### src/rtl/uart_rx_frontend.sv
// rtl/uart_rx_frontend.sv - UART receive front end: sync, start/data/stop sampling, one-entry holding register (macro UART_RX_PARITY_EN adds even parity)
module uart_rx_frontend #(
  parameter int BIT_CYCLES  = 868,
  parameter int HALF_CYCLES = BIT_CYCLES / 2
) (
  input  logic       clk,
  input  logic       reset,
  input  logic       rx,
  output logic [7:0] rxData,
  output logic       rxValid,
  input  logic       rxReady,
  output logic       frameError,
  output logic       overrun,
`ifdef UART_RX_PARITY_EN
  output logic       parityError,
`endif
  output logic       busy
);

  localparam logic [15:0] HALF_LAST = 16'(HALF_CYCLES - 1);
  localparam logic [15:0] BIT_LAST  = 16'(BIT_CYCLES - 1);

  typedef enum logic [2:0] {
    IDLE,
    START,
    DATA,
`ifdef UART_RX_PARITY_EN
    PARITY,
`endif
    STOP,
    WAIT_HIGH
  } state_t;

  logic        rxMeta;
  logic        rxS;
  state_t      state;
  logic [15:0] cycleCnt;
  logic [2:0]  bitCnt;
  logic [7:0]  shiftReg;
  logic        byteDone;
`ifdef UART_RX_PARITY_EN
  logic        parityBad;
`endif

  // Two-flop synchroniser; idles high so reset never looks like a start bit
  always_ff @(posedge clk or posedge reset) begin
    if (reset) begin
      rxMeta <= 1'b1;
      rxS    <= 1'b1;
    end else begin
      rxMeta <= rx;
      rxS    <= rxMeta;
    end
  end

  // Frame FSM: counter restarts on every state entry, sampling happens at its terminal count
  always_ff @(posedge clk or posedge reset) begin
    if (reset) begin
      state      <= IDLE;
      cycleCnt   <= 16'd0;
      bitCnt     <= 3'd0;
      shiftReg   <= 8'h00;
      byteDone   <= 1'b0;
      frameError <= 1'b0;
`ifdef UART_RX_PARITY_EN
      parityBad   <= 1'b0;
      parityError <= 1'b0;
`endif
    end else begin
      byteDone   <= 1'b0;
      frameError <= 1'b0;
`ifdef UART_RX_PARITY_EN
      parityError <= 1'b0;
`endif
      cycleCnt <= cycleCnt + 16'd1;
      case (state)
        IDLE: begin
          cycleCnt <= 16'd0;
          if (!rxS) state <= START;
        end
        START: begin
          if (cycleCnt == HALF_LAST) begin
            cycleCnt <= 16'd0;
            if (!rxS) begin
              state  <= DATA;
              bitCnt <= 3'd0;
            end else begin
              state <= IDLE;
            end
          end
        end
        DATA: begin
          if (cycleCnt == BIT_LAST) begin
            cycleCnt <= 16'd0;
            shiftReg <= {rxS, shiftReg[7:1]};
            bitCnt   <= bitCnt + 3'd1;
            if (bitCnt == 3'd7) begin
`ifdef UART_RX_PARITY_EN
              state <= PARITY;
`else
              state <= STOP;
`endif
            end
          end
        end
`ifdef UART_RX_PARITY_EN
        PARITY: begin
          if (cycleCnt == BIT_LAST) begin
            cycleCnt  <= 16'd0;
            parityBad <= (^shiftReg) ^ rxS;
            state     <= STOP;
          end
        end
`endif
        STOP: begin
          if (cycleCnt == BIT_LAST) begin
            cycleCnt <= 16'd0;
            if (!rxS) begin
              frameError <= 1'b1;
              state      <= WAIT_HIGH;
            end else begin
`ifdef UART_RX_PARITY_EN
              if (parityBad) parityError <= 1'b1;
              else           byteDone    <= 1'b1;
`else
              byteDone <= 1'b1;
`endif
              state <= IDLE;
            end
          end
        end
        WAIT_HIGH: begin
          cycleCnt <= 16'd0;
          if (rxS) state <= IDLE;
        end
        default: begin
          cycleCnt <= 16'd0;
          state    <= IDLE;
        end
      endcase
    end
  end

  // Holding register: load when empty or draining, otherwise drop the new byte and flag overrun
  always_ff @(posedge clk or posedge reset) begin
    if (reset) begin
      rxData  <= 8'h00;
      rxValid <= 1'b0;
      overrun <= 1'b0;
    end else begin
      overrun <= 1'b0;
      if (byteDone) begin
        if (!rxValid || rxReady) begin
          rxData  <= shiftReg;
          rxValid <= 1'b1;
        end else begin
          overrun <= 1'b1;
        end
      end else if (rxValid && rxReady) begin
        rxValid <= 1'b0;
      end
    end
  end

  assign busy = (state != IDLE);

endmodule

### config.mk
export PLATFORM = ihp-sg13g2
export DESIGN_NAME = uart_rx_frontend
export DESIGN_NICKNAME = d
export VERILOG_FILES = /design/src/rtl/uart_rx_frontend.sv
export SDC_FILE = /design/constraint.sdc
export NUM_CORES = 1
export LEC_CHECK = 0
export BUFFER_PORTS_ARGS = -buffer_cell sg13g2_buf_2
export CAP_MARGIN = 15
export CORE_ASPECT_RATIO = 1.1
export CORE_MARGIN = 20
export CORE_UTILIZATION = 45
export DETAILED_ROUTE_END_ITERATION = 16
export PLACE_DENSITY = 0.71
export SYNTH_ARGS = -nofsm -noshare
export SYNTH_HDL_FRONTEND = slang
export SYNTH_SLANG_ARGS = --single-unit
### constraint.sdc
create_clock -name clk -period 1.9 [get_ports clk]
set_clock_uncertainty 0.15 [all_clocks]
set_input_delay 0.095 -clock clk [delete_from_list [all_inputs] [get_ports clk]]
set_output_delay 0.095 -clock clk [all_outputs]
set_load 0.1 [all_outputs]
## After elaboration in Yosys (flattened, before gate mapping)

Index checks and enable logic that the tools add are counted.

| storage, ports and cells | value |
|---|---|
| flip-flop bits (word level) | 44 |
| latch bits | 0 |
| bits in writable memories | 0 |
| bits in read-only memories | 0 |
| input port bits | 4 |
| output and inout bits | 12 |
| word-level logic and storage cells | 68 |
| memories | 0 |

| cells by class | value |
|---|---|
| add/sub/neg operators | 2 |
| multipliers | 0 |
| div/mod/pow operators | 0 |
| order comparisons | 0 |
| equal/unequal tests | 15 |
| shifts and indexed selects | 0 |
| mux-type cells | 27 |
| bitwise logic cells | 0 |
| reductions and logical operators | 13 |

Operator list:

| cell | count |
|---|---|
| 2-to-1 mux 16 bit | 2 |
| one-hot mux 16 bit (2 select lines) | 1 |
| 2-to-1 mux 3 bit | 10 |
| adder 16 x 1 -> 16 bit (second input constant) | 1 |
| equality test 16 x 10 -> 1 bit (second input constant) | 1 |
| equality test 16 x 9 -> 1 bit (second input constant) | 1 |
| one-hot mux 3 bit (5 select lines) | 1 |
| != test 2 bit (second input constant) | 7 |
| 2-to-1 mux 1 bit | 11 |
| equality test 3 x 2 -> 1 bit (second input constant) | 2 |
| equality test 3 bit (second input constant) | 2 |
| one-hot mux 3 bit (2 select lines) | 1 |
| AND reduction 2 bit | 3 |
| AND reduction 6 bit | 1 |
| AND reduction 4 bit | 1 |
| nonzero test 2 bit | 2 |
| adder 3 x 1 -> 3 bit (second input constant) | 1 |
| equality test 3 x 1 -> 1 bit (second input constant) | 1 |
| zero test 3 bit | 1 |
| nonzero test 3 bit | 1 |
| 2-to-1 mux 2 bit | 1 |
| != test 2 x 1 -> 1 bit (second input constant) | 1 |
| OR reduction 2 bit | 1 |
| logical AND 1 bit | 1 |
| other kinds (2) | 2 |

## Depth between registers and ports, before layout

Gate-level depths: netlist of run 1.

| depth | value |
|---|---|
| word-level depth | 4 |
| gate-level depth with buffers | 7 |
| gate-level depth less buffers | 5 |

## Worst setup path before layout of run 1

No wires, ideal clock.

| timing path | value |
|---|---|
| path type | reg2reg |
| start point | reg cycleCnt[0] |
| end point | reg cycleCnt[15] |
| setup time | 0.122 ns |
| arrival time | 1.049 ns |
| data required time | 1.628 ns |
| slack | 0.580 ns |
| stages on the path, launching flop included | 6 |
| buffers on the path | 0 |
| clock period less this slack | 1.320 ns |
| cells stage by stage | dfrbpq_1 nand4_1 nor4_2 nand4_1 xor2_1 nor2_1 |

| between the ends | value |
|---|---|
| longest elaborated chain between the ends | 3 |
| elaborated cells on any way between the ends | 6 |
| those cells by class | add/sub (1); eq/ne (2); mux (3) |

RTL lines:

| item | RTL line | text |
|---|---|---|
| start, declared | 37 | `logic [15:0] cycleCnt;` |
| start signal, assigned | 75 | `cycleCnt <= cycleCnt + 16'd1;` |
| adder 16 x 1 -> 16 bit, or another cell as far along | 75 |  |
| 2-to-1 mux 16 bit, on equally long branches | 82, 93, 116 |  |
| one-hot mux 16 bit (2 select lines) * | 76 | `case (state)` |

Every way passes the cells marked *; elsewhere a longest branch is shown, timed or not.
A chain may end at the register's enable or synchronous reset.

## Worst setup path after layout of run 1

Same ends and word-level chain as after synthesis.

==> flow_summary_export.csv, run 1 <==
group,metric,value,unit
detailed_routing,routed-via-count,1351,
detailed_routing,ant_nets,0,
worst_setup_path,required,1.86,ns
cells_and_area,area_growth,10.4,%
clocking,cts_tree,"done",
worst_hold_path,hp-class,"reg2reg",
worst_setup_path,cp-startpoint,"cycleCnt[0]",
floorplan,die_area,16600,um2
place,port_buffers,15,
worst_setup_path,cp-end-kind,"flop",
floorplan,start_util,48.5,%
floorplan,ioPinCount,16,
worst_setup_path,path_class,"reg2reg",
worst_hold_path,min_from,"rxMeta",
yosys,ys_seq_area_share,60.5,%
detailed_routing,route.detailed.drc,0,
yosys,synthCells,179,
cells_and_area,fin_nets,217,
worst_setup_path,cp.arrival,1.50,ns
yosys,synth.distinct_cells,23,
clocking,cts_buffers,9,
detailed_routing,metal2Wirelength,2.70,mm
detailed_routing,first_pass_iters,4,
worst_setup_path,timing.rr.start,"cycleCnt[0]",
detailed_routing,wl_metal3,2.12,mm
floorplan,die_w,125,um
timing,setup_violations,0,
yosys,syn_area_per_cell,19.9,um2
place,placed_area,3730,um2
run_status,status,"completed",
grt,track_usage,4.46,%
floorplan,std_cell_rows,23,
pwr,swShare,16.6,%
timing,maxSlewViolCount,0,
clocking,cts.clk_slew.worst_paths,0.04,ns
clocking,cts_setup_buffers,0,
floorplan,die_h,133,um
detailed_routing,vias_per_cell,6.28,
grt,first_global_vias,1338,
pwr,p_sw,309,uW
pwr,ir_drop,2.26,mV
grt,grt_overflow,0,
yosys,syn_nets,183,
timing,hold_viol_final,0,
cells_and_area,fill_cells,382,
clocking,cts_root_buf,"buf_4",
detailed_routing,drt_wl_total,5.04,mm
cells_and_area,layout-drive-gt1-share,11.6,%
cells_and_area,finalInstanceArea,3940,um2
pwr,p_seq_share,72.6,%
floorplan,core,7340,um2
pwr,p_leak,234,nW
place,gp_congestion,0.473,
timing,timing.fmax,650,MHz
pwr,power_density,473,nW/um2
grt,antenna_found_initial,0,
timing,period_share,81.0,%
clocking,htree_num_levels,3,
clocking,clk_latency,0.23,ns
yosys,syn_area,3560,um2
timing,min_period,1.54,ns
worst_setup_path,cp-start-kind,"flop",
yosys,yosysWarnings,1,
grt,grt_max_degree,9,
clocking,cts.sinks,44,
timing,rsz0062_at_grt,"no",
floorplan,nWellTaps,0,
timing,relSlewSlack,87.4,%
pwr,comb_power_share,7.1,%
detailed_routing,drtIter0Drc,97,
detailed_routing,post_drt_wl_per_cell,23.5,um
cells_and_area,layout_common_cells,"dfrbpq_1, nor2_1, mux2_1",
cells_and_area,stdcell_count,215,
pwr,clkPwrFrac,20.3,%
flow_run,cap_violations,0,
yosys,synth_seq_cells,44,
place,post-dp-hpwl,3.86,mm
grt,grt_pass1_wl,8.19,mm
detailed_routing,metal4_length,228,um
pwr,p_int,1.55,mW
cells_and_area,num_antenna_cells,0,
yosys,synth_ff_type,"dfrbpq_1",
clocking,clock_path_buffers,2,
cells_and_area,fin_util,53.6,%
timing,drv_fanout,0,
place,placed_cells,199,
cells_and_area,layout_commonest_cell,"dfrbpq_1",
timing,worst_pin_slew,0.317,ns
timing,tns,0,ns
worst_setup_path,path_max_fanout,6,
## synthesized netlist by cell type (3+ instances only)
master / n / area [um2]
o21ai_1: 3 / 27.2
nor2b_1: 3 / 27.2
and2_1: 8 / 72.6
xor2_1: 9 / 131
nand2b_1: 7 / 63.5
nand3_1: 6 / 54.4
a21o_1: 4 / 50.8
inv_1: 10 / 54.4
nand4_1: 4 / 43.5
nand2_1: 13 / 94.3
nor4_1: 5 / 54.4
xnor2_1: 5 / 72.6
mux2_1: 17 / 308
dfrbpq_1: 44 / 2160
nor2_1: 23 / 167
a21oi_1: 5 / 45.4
a22oi_1: 4 / 43.4
## power by group through the flow
stage | sequential (mW) | combinational [mW] | clock, mW
global placement | 1.36 | 0.124 | 0
finish | 1.35 | 0.132 | 0.378
detailed placement | 1.37 | 0.130 | 0
CTS | 1.35 | 0.134 | 0.395
global route | 1.35 | 0.148 | 0.423
floorplan | 1.36 | 0.105 | 0
## critical path: stages (launching register included)
cell,delay (ns)
dfrbpq_1,0.24
nand4_1,0.31
nor4_2,0.34
nand4_1,0.19
xor2_1,0.13
nor2_1,0.05
## flip-flops by register name (all words and copies together) (netlist names)
signal      count
rxMeta          1
cycleCnt       16
rxData          8
bitCnt          3
shiftReg        8
byteDone        1
rxValid         1
frameError      1
state           3
rxS             1
overrun         1
## per-layer routing
metal / GRT usage (%) / vias to the layer above / part of all wire (%)
Metal2: 12.2 / 593 / 53
Metal4: 0 / 0 / 4.5
Metal1: - / 707 / -
Metal3: 6.37 / 51 / 42
Metal5: 0 / - / 0
## final cells by class
cell class | count | area [um2] | area share [%]
Clock buffer | 9 | 131 | 3.32
Timing Repair Buffer | 26 | 243 | 6.18
Multi-Input combinational cell | 122 | 1330 | 33.8
Sequential cell | 44 | 2160 | 54.8
Inverter | 10 | 54.4 | 1.38
Clock inverter | 4 | 21.8 | 0.553
## metrics by stage
step	worst slack (ns)	power (mW)	hold slack, ns
CTS	0.365	1.88	0.0457
floorplan	0.580	1.46	-0.00416
detailed placement	0.368	1.50	0.0348
global route	0.263	1.92	0.0464
global placement	0.413	1.49	0.0346
finish	0.362	1.86	0.0462
## cells by family after synthesis
group	count (synthesis)	share of synthesized area, %
and+or+nand+nor	75	18.3
DFF	44	60.5
buffers and inverters	13	2.19
xor gates and xnor gates	14	5.70
muxes	17	8.66
AOI/OAI and AO/OA	16	4.68
## what timing repair did
item,4_1_cts,5_1_grt
hold endpoints to repair,4,0
gates resized for setup,0,0
hold buffers,3,0
## final timing paths
check,cells past startpoint,slack (ns),end
max in group asynchronous,5,0.72,cycleCnt[1]
setup / recovery,5,0.36,cycleCnt[15]
hold / removal,0,0.05,rxS
setup reg to reg,5,0.36,cycleCnt[15]
min in group asynchronous,3,0.33,shiftReg[7]
hold reg to reg,0,0.05,rxS
Note: power is estimated with default switching activity, not from simulation.
==> run 2, diff against run 1 <==
ABC_AREA = 1   (was unset)
PLACE_DENSITY = 0.74   (was 0.71)
clock period = 1.4 ns   (was 1.9 ns; I/O delays follow)
==> flow_summary_export.csv, run 2 <==
group,metric,value,unit
run_status,status,"completed",
clocking,htree_num_levels,3,
place,gp_congestion,0.479,
worst_hold_path,worstHoldPathCells,0,
worst_setup_path,r2r-end,"cycleCnt[15]",
cells_and_area,largestRegisters,"cycleCnt: 16 flops, rxData: 8 flops, shiftReg: 8 flops",
grt,grt_max_degree,9,
pwr,comb_power_share,18.8,%
pwr,swShare,23.2,%
pwr,clkPwrFrac,17.3,%
worst_setup_path,cp-start-kind,"flop",
pwr,p_leak,211,nW
yosys,yosys.area.top_type,"dfrbpq_1",
yosys,ys_seq_area_share,61.7,%
yosys,yosysWarnings,1,
yosys,synth_seq_cells,44,
detailed_routing,first_pass_iters,4,
worst_setup_path,slowest_stage,"dfrbpq_2",
place,preCtsSetupSlack,0.00770,ns
grt,antenna_found_initial,0,
cells_and_area,layout_common_cells,"dfrbpq_1, inv_1, nand2_1",
timing,min_period,1.36,ns
cells_and_area,layout-drive-gt1-share,21.7,%
worst_setup_path,cp_num_cells,9,
worst_setup_path,path_max_fanout,4,
clocking,clk_latency,0.23,ns
floorplan,core,7260,um2
cells_and_area,fin_nets,274,
yosys,synth_top_area_share,61.7,%
clocking,clock_path_buffers,2,
worst_hold_path,hp-class,"reg2reg",
pwr,p_sw,686,uW
clocking,cts.sinks,44,
detailed_routing,route.detailed.drc,0,
yosys,synthTopCellsByCount,"dfrbpq_1, nand2_1, inv_1, nor2_1, o21ai_1",
worst_setup_path,crit_chain,"nand2_2, nor3_2, nand3_1, nor3_2, nand3_1, nor3_2, nand2_2, nand2b_2, nor2b_2",
floorplan,nWellTaps,0,
detailed_routing,post_drt_wl_per_cell,18.8,um
floorplan,die_area,16400,um2
cells_and_area,layout_commonest_cell,"dfrbpq_1",
cells_and_area,regMostFlops,"cycleCnt",
yosys,synthCells,208,
timing,rsz0062_at_grt,"yes",
worst_setup_path,crit_path_max_incr_delay,0.20,ns
clocking,cts.clk_slew.worst_paths,0.04,ns
pwr,power_density,712,nW/um2
yosys,syn_area,3490,um2
worst_setup_path,timing.rr.start,"cycleCnt[1]",
timing,timing.hold.ws,0.0454,ns
cells_and_area,multi_input_area,1190,um2
floorplan,std_cell_rows,23,
pwr,p_total,2.95,mW
clocking,cts_root_buf,"buf_4",
place,post-dp-hpwl,3.77,mm
worst_setup_path,r2r_slack,0.04,ns
timing,period_share,97.0,%
cells_and_area,fin_util,57.1,%
flow_run,cap_violations,0,
worst_setup_path,path_class,"reg2reg",
place,port_buffers,15,
pwr,p_int,2.26,mW
detailed_routing,drt_wl_total,5.10,mm
cells_and_area,area_growth,18.8,%
grt,first_global_vias,1417,
floorplan,start_util,48.1,%
worst_setup_path,cp.arrival,1.32,ns
floorplan,ioPinCount,16,
worst_setup_path,cp-startpoint,"cycleCnt[1]",
timing,timing.fmax,736,MHz
pwr,ir_drop,6.04,mV
worst_setup_path,required,1.36,ns
timing,drv_fanout,0,
detailed_routing,drtIter0Drc,75,
detailed_routing,vias_per_cell,5.55,
worst_setup_path,cp-end-kind,"flop",
timing,setup_violations,0,
worst_setup_path,crit_buf_inv,0,
yosys,synth_area_leaders,"dfrbpq_1, nand2_1, nor2_1",
clocking,cts_buffers,9,
cells_and_area,largest_register_ffs,16,
worst_setup_path,critPathMostFrequentCell,"nor3_2",
yosys,syn_nets,212,
timing,worst_pin_slew,0.219,ns
floorplan,die_w,124,um
cells_and_area,fill_cells,405,
yosys,yosysMostFrequentCell,"dfrbpq_1",
floorplan,die_h,132,um
grt,grt_pass1_wl,8.05,mm
timing,maxSlewViolCount,0,
timing,relSlewSlack,91.3,%
yosys,syn_area_per_cell,16.8,um2
cells_and_area,layout.area.seq,2160,um2
grt,grt_overflow,0,
timing,hold_viol_final,0,
grt,track_usage,4.28,%
clocking,cts_tree,"done",
worst_setup_path,crit_end,"cycleCnt[15]",
timing,tns,0,ns
detailed_routing,ant_nets,0,
yosys,synth_ff_type,"dfrbpq_1",
worst_setup_path,critical-path-top-delay-family,"simple AND/OR/NAND/NOR gates",
cells_and_area,num_antenna_cells,0,
yosys,synth.distinct_cells,21,
worst_setup_path,r2r_cells,9,
detailed_routing,routed-via-count,1509,
pwr,p_seq_share,63.9,%
timing,setup_slack,0.0419,ns
[run 2: cell count changes in the layout (fill, tap and decap cells not counted), sizes merged, moves of 7 or more]
cell   before  now
buf        32   60
nand2      13   33
inv        14   33
nor3        2   21
o21ai       3   22
mux2       17    1
xor2        9    1
and2        8    1
[run 2: logic make-up after synthesis]
kind of cell    share of synthesized area, %
simple gates                            24.4
buf+inv                                 5.15
compound gates                          7.80
flops                                   61.7
mux                                    0.520
xor+xnor                               0.416
[run 2: timing repair]
| item | in CTS | in global routing |
|---|---|---|
| hold endpoints to repair | 7 | 0 |
| setup buffers | 0 | 8 |
| pin swaps | 0 | 8 |
| resized for setup | 2 | 17 |
| setup endpoints to repair | 2 | 13 |
| hold buffers | 3 | 0 |
[run 2: through the flow]
step,area (um2),std cells
global route,4150,272
finish,4150,272
global placement,3830,248
detailed placement,3830,248
CTS,4040,264
floorplan,3490,208
[run 2: cell type report]
class,count,area share [%]
clock inverter,4,0.525
multi-input combinational,132,28.8
inverter,29,3.94
sequential,44,52.2
clock buffer,9,3.15
timing repair buffer,54,11.4
[run 2: worst min path at each step]
stage | start | to | slack (ns)
3_3_place_gp | rx | rxMeta | 0.03
4_1_cts | rxMeta | rxS | 0.05
5_1_grt | rxMeta | rxS | 0.05
6_report | rxMeta | rxS | 0.05
2_1_floorplan | rx | rxMeta | -0.03
3_5_place_dp | rx | rxMeta | 0.03
[run 2: routing by layer]
metal / up-vias / GRT usage [%] / wire, um
Metal1: 832 / - / -
Metal3: 19 / 6.95 / 2200
Metal5: - / 0 / 0
Metal2: 658 / 10.6 / 2820
Metal4: 0 / 0 / 85
[run 2: worst reg2reg max path, delay by kind of cell, from the launching register on]
kind / cells / stage delay, ns
and+or+nand+nor: 9 / 0.90
DFF: 1 / 0.20
[run 2: power by group through the flow]
stage,Combinational [mW],Sequential [mW],Clock (mW)
5_1_grt,0.615,1.89,0.574
3_5_place_dp,0.493,1.91,0
2_1_floorplan,0.353,1.89,0
4_1_cts,0.503,1.88,0.526
6_report,0.555,1.89,0.510
3_3_place_gp,0.489,1.90,0
==> run 3, diff against run 2 <==
BUFFER_PORTS_ARGS = unset   (was -buffer_cell sg13g2_buf_2)
DONT_BUFFER_PORTS = 1   (was unset)
PLACE_DENSITY = 0.71   (was 0.74)
==> flow_summary_export.csv, run 3 (synthesized netlist as in run 2, its figures left out) <==
group,metric,value,unit
detailed_routing,route.detailed.drc,0,
cells_and_area,num_antenna_cells,0,
place,preCtsSetupSlack,0.00512,ns
floorplan,nWellTaps,0,
pwr,power_density,730,nW/um2
cells_and_area,area_growth,16.4,%
detailed_routing,vias_per_cell,5.71,
clocking,cts.clk_slew.worst_paths,0.04,ns
worst_hold_path,hp-class,"in2async",
cells_and_area,fill_cells,396,
clocking,htree_num_levels,3,
timing,relSlewSlack,83.2,%
floorplan,std_cell_rows,23,
cells_and_area,stdcell_count,266,
clocking,clk_latency,0.22,ns
timing,setup_violations,1,
cells_and_area,layout-drive-gt1-share,13.2,%
clocking,cts.sinks,44,
place,gp_congestion,0.470,
place,post-dp-hpwl,3.83,mm
floorplan,die_area,16400,um2
floorplan,ioPinCount,16,
detailed_routing,post_drt_wl_per_cell,19.4,um
timing,worst_pin_slew,0.422,ns
cells_and_area,largestRegisters,"cycleCnt: 16 flops, rxData: 8 flops, shiftReg: 8 flops",
cells_and_area,fin_util,56.0,%
grt,first_global_vias,1453,
timing,rsz0062_at_grt,"yes",
floorplan,die_w,124,um
timing,tns,-0.00185,ns
worst_setup_path,cp.arrival,1.35,ns
grt,grt_max_degree,9,
worst_setup_path,path_max_fanout,4,
run_status,status,"finished, violations left",
cells_and_area,layout_common_cells,"dfrbpq_1, buf_1, inv_1",
grt,track_usage,4.42,%
place,placed_cells,244,
timing,timing.fmax,713,MHz
floorplan,die_h,132,um
detailed_routing,first_pass_iters,4,
timing,hold_viol_final,0,
worst_setup_path,r2r_slack,-0.002,ns
timing,timing.hold.ws,0.00537,ns
clocking,cts_root_buf,"buf_4",
clocking,clock_path_buffers,2,
cells_and_area,layout_commonest_cell,"dfrbpq_1",
detailed_routing,metal2Wirelength,2.76,mm
worst_setup_path,r2r_cells,9,
worst_setup_path,required,1.35,ns
clocking,cts_buffers,9,
detailed_routing,routed-via-count,1518,
worst_setup_path,path_class,"reg2reg",
timing,setup_slack,-0.00185,ns
detailed_routing,drt_wl_total,5.15,mm
detailed_routing,wl_metal3,2.24,mm
pwr,p_leak,218,nW
detailed_routing,ant_nets,0,
worst_setup_path,cp-end-kind,"flop",
grt,grt_overflow,0,
floorplan,start_util,48.1,%
detailed_routing,drtIter0Drc,50,
timing,period_share,100,%
pwr,ir_drop,4.63,mV
grt,grt_pass1_wl,8.20,mm
timing,drv_fanout,0,
place,port_buffers,0,
worst_setup_path,timing.rr.start,"cycleCnt[1]",
worst_setup_path,r2r-end,"cycleCnt[15]",
flow_run,cap_violations,0,
clocking,cts_tree,"done",
detailed_routing,metal4_length,148,um
cells_and_area,largest_register_ffs,16,
worst_setup_path,cp-start-kind,"flop",
timing,min_period,1.40,ns
floorplan,core,7260,um2
cells_and_area,fin_nets,268,
cells_and_area,regMostFlops,"cycleCnt",
run_status,violations,"setup timing",
timing,maxSlewViolCount,0,
grt,antenna_found_initial,0,
==> run 3: changes by cell type in the layout (fill, tap and decap cells not counted) <==
cell           change
dfrbpq_1           +3
inv_2              -2
inv_1              +2
buf_8              +1
dlygate4sd3_1      -1
buf_1             +13
nor3_2             -1
buf_2             -20
nor3_1             +1
buf_4              +1
dfrbpq_2           -3
==> run 3: routing by layer <==
metal	track usage [%]	part of all wire (%)	vias to the layer above
Metal5	0	0	-
Metal4	0	2.9	0
Metal3	6.89	44	29
Metal2	11.4	54	662
Metal1	-	-	827
==> run 3: worst max path at each step <==
stage | endpoint | startpoint | slack, ns | cells past startpoint
after CTS | cycleCnt[15] | cycleCnt[1] | -0.004 | 9
after floorplan | cycleCnt[15] | cycleCnt[0] | -0.01 | 9
after detailed placement | cycleCnt[15] | cycleCnt[0] | 0.005 | 9
after global placement | cycleCnt[15] | cycleCnt[1] | 0.03 | 9
after global routing | cycleCnt[15] | cycleCnt[0] | -0.12 | 9
final | cycleCnt[15] | cycleCnt[1] | -0.002 | 9
==> run 3: layout make-up <==
| cell class | instances | area [um2] | share of cell area (%) |
|---|---|---|---|
| clock buffers | 9 | 131 | 3.21 |
| clock inverters | 4 | 21.8 | 0.536 |
| inverters | 29 | 160 | 3.93 |
| multi-input cells | 132 | 1190 | 29.2 |
| flip-flops and latches | 44 | 2160 | 53.1 |
| repair buffers | 48 | 406 | 10.0 |
==> run 3: power by group <==
group,switching [mW],total (mW),internal (mW)
registers,0.0456,1.88,1.84
clock network,0.267,0.512,0.245
logic,0.380,0.573,0.193
total,0.693,2.97,2.27
==> run 3: timing repair <==
action | 4_1_cts | 5_1_grt
endpoints found under the setup margin | 1 | 10
resized for setup | 2 | 9
pin swaps | 0 | 4
setup buffers | 0 | 8
hold buffers | 2 | 0
hold endpoints to repair | 3 | 0
==> run 3: worst max-delay path, cell delays in order, from the launching register on <==
cell and delay (ns):
dfrbpq_2 0.20, nand2_2 0.07, nor3_2 0.09, nand3_1 0.12
nor3_2 0.12, nand3_1 0.13, nor3_2 0.17, nand2_2 0.10
nand2b_2 0.04, nor2b_2 0.09
==> run 3: through the flow <==
step	power (mW)	instance area, um2
after floorplan	2.25	3490
after global placement	2.41	3790
after detailed placement	2.43	3790
after CTS	2.95	3980
after global routing	3.10	4060
final	2.97	4060
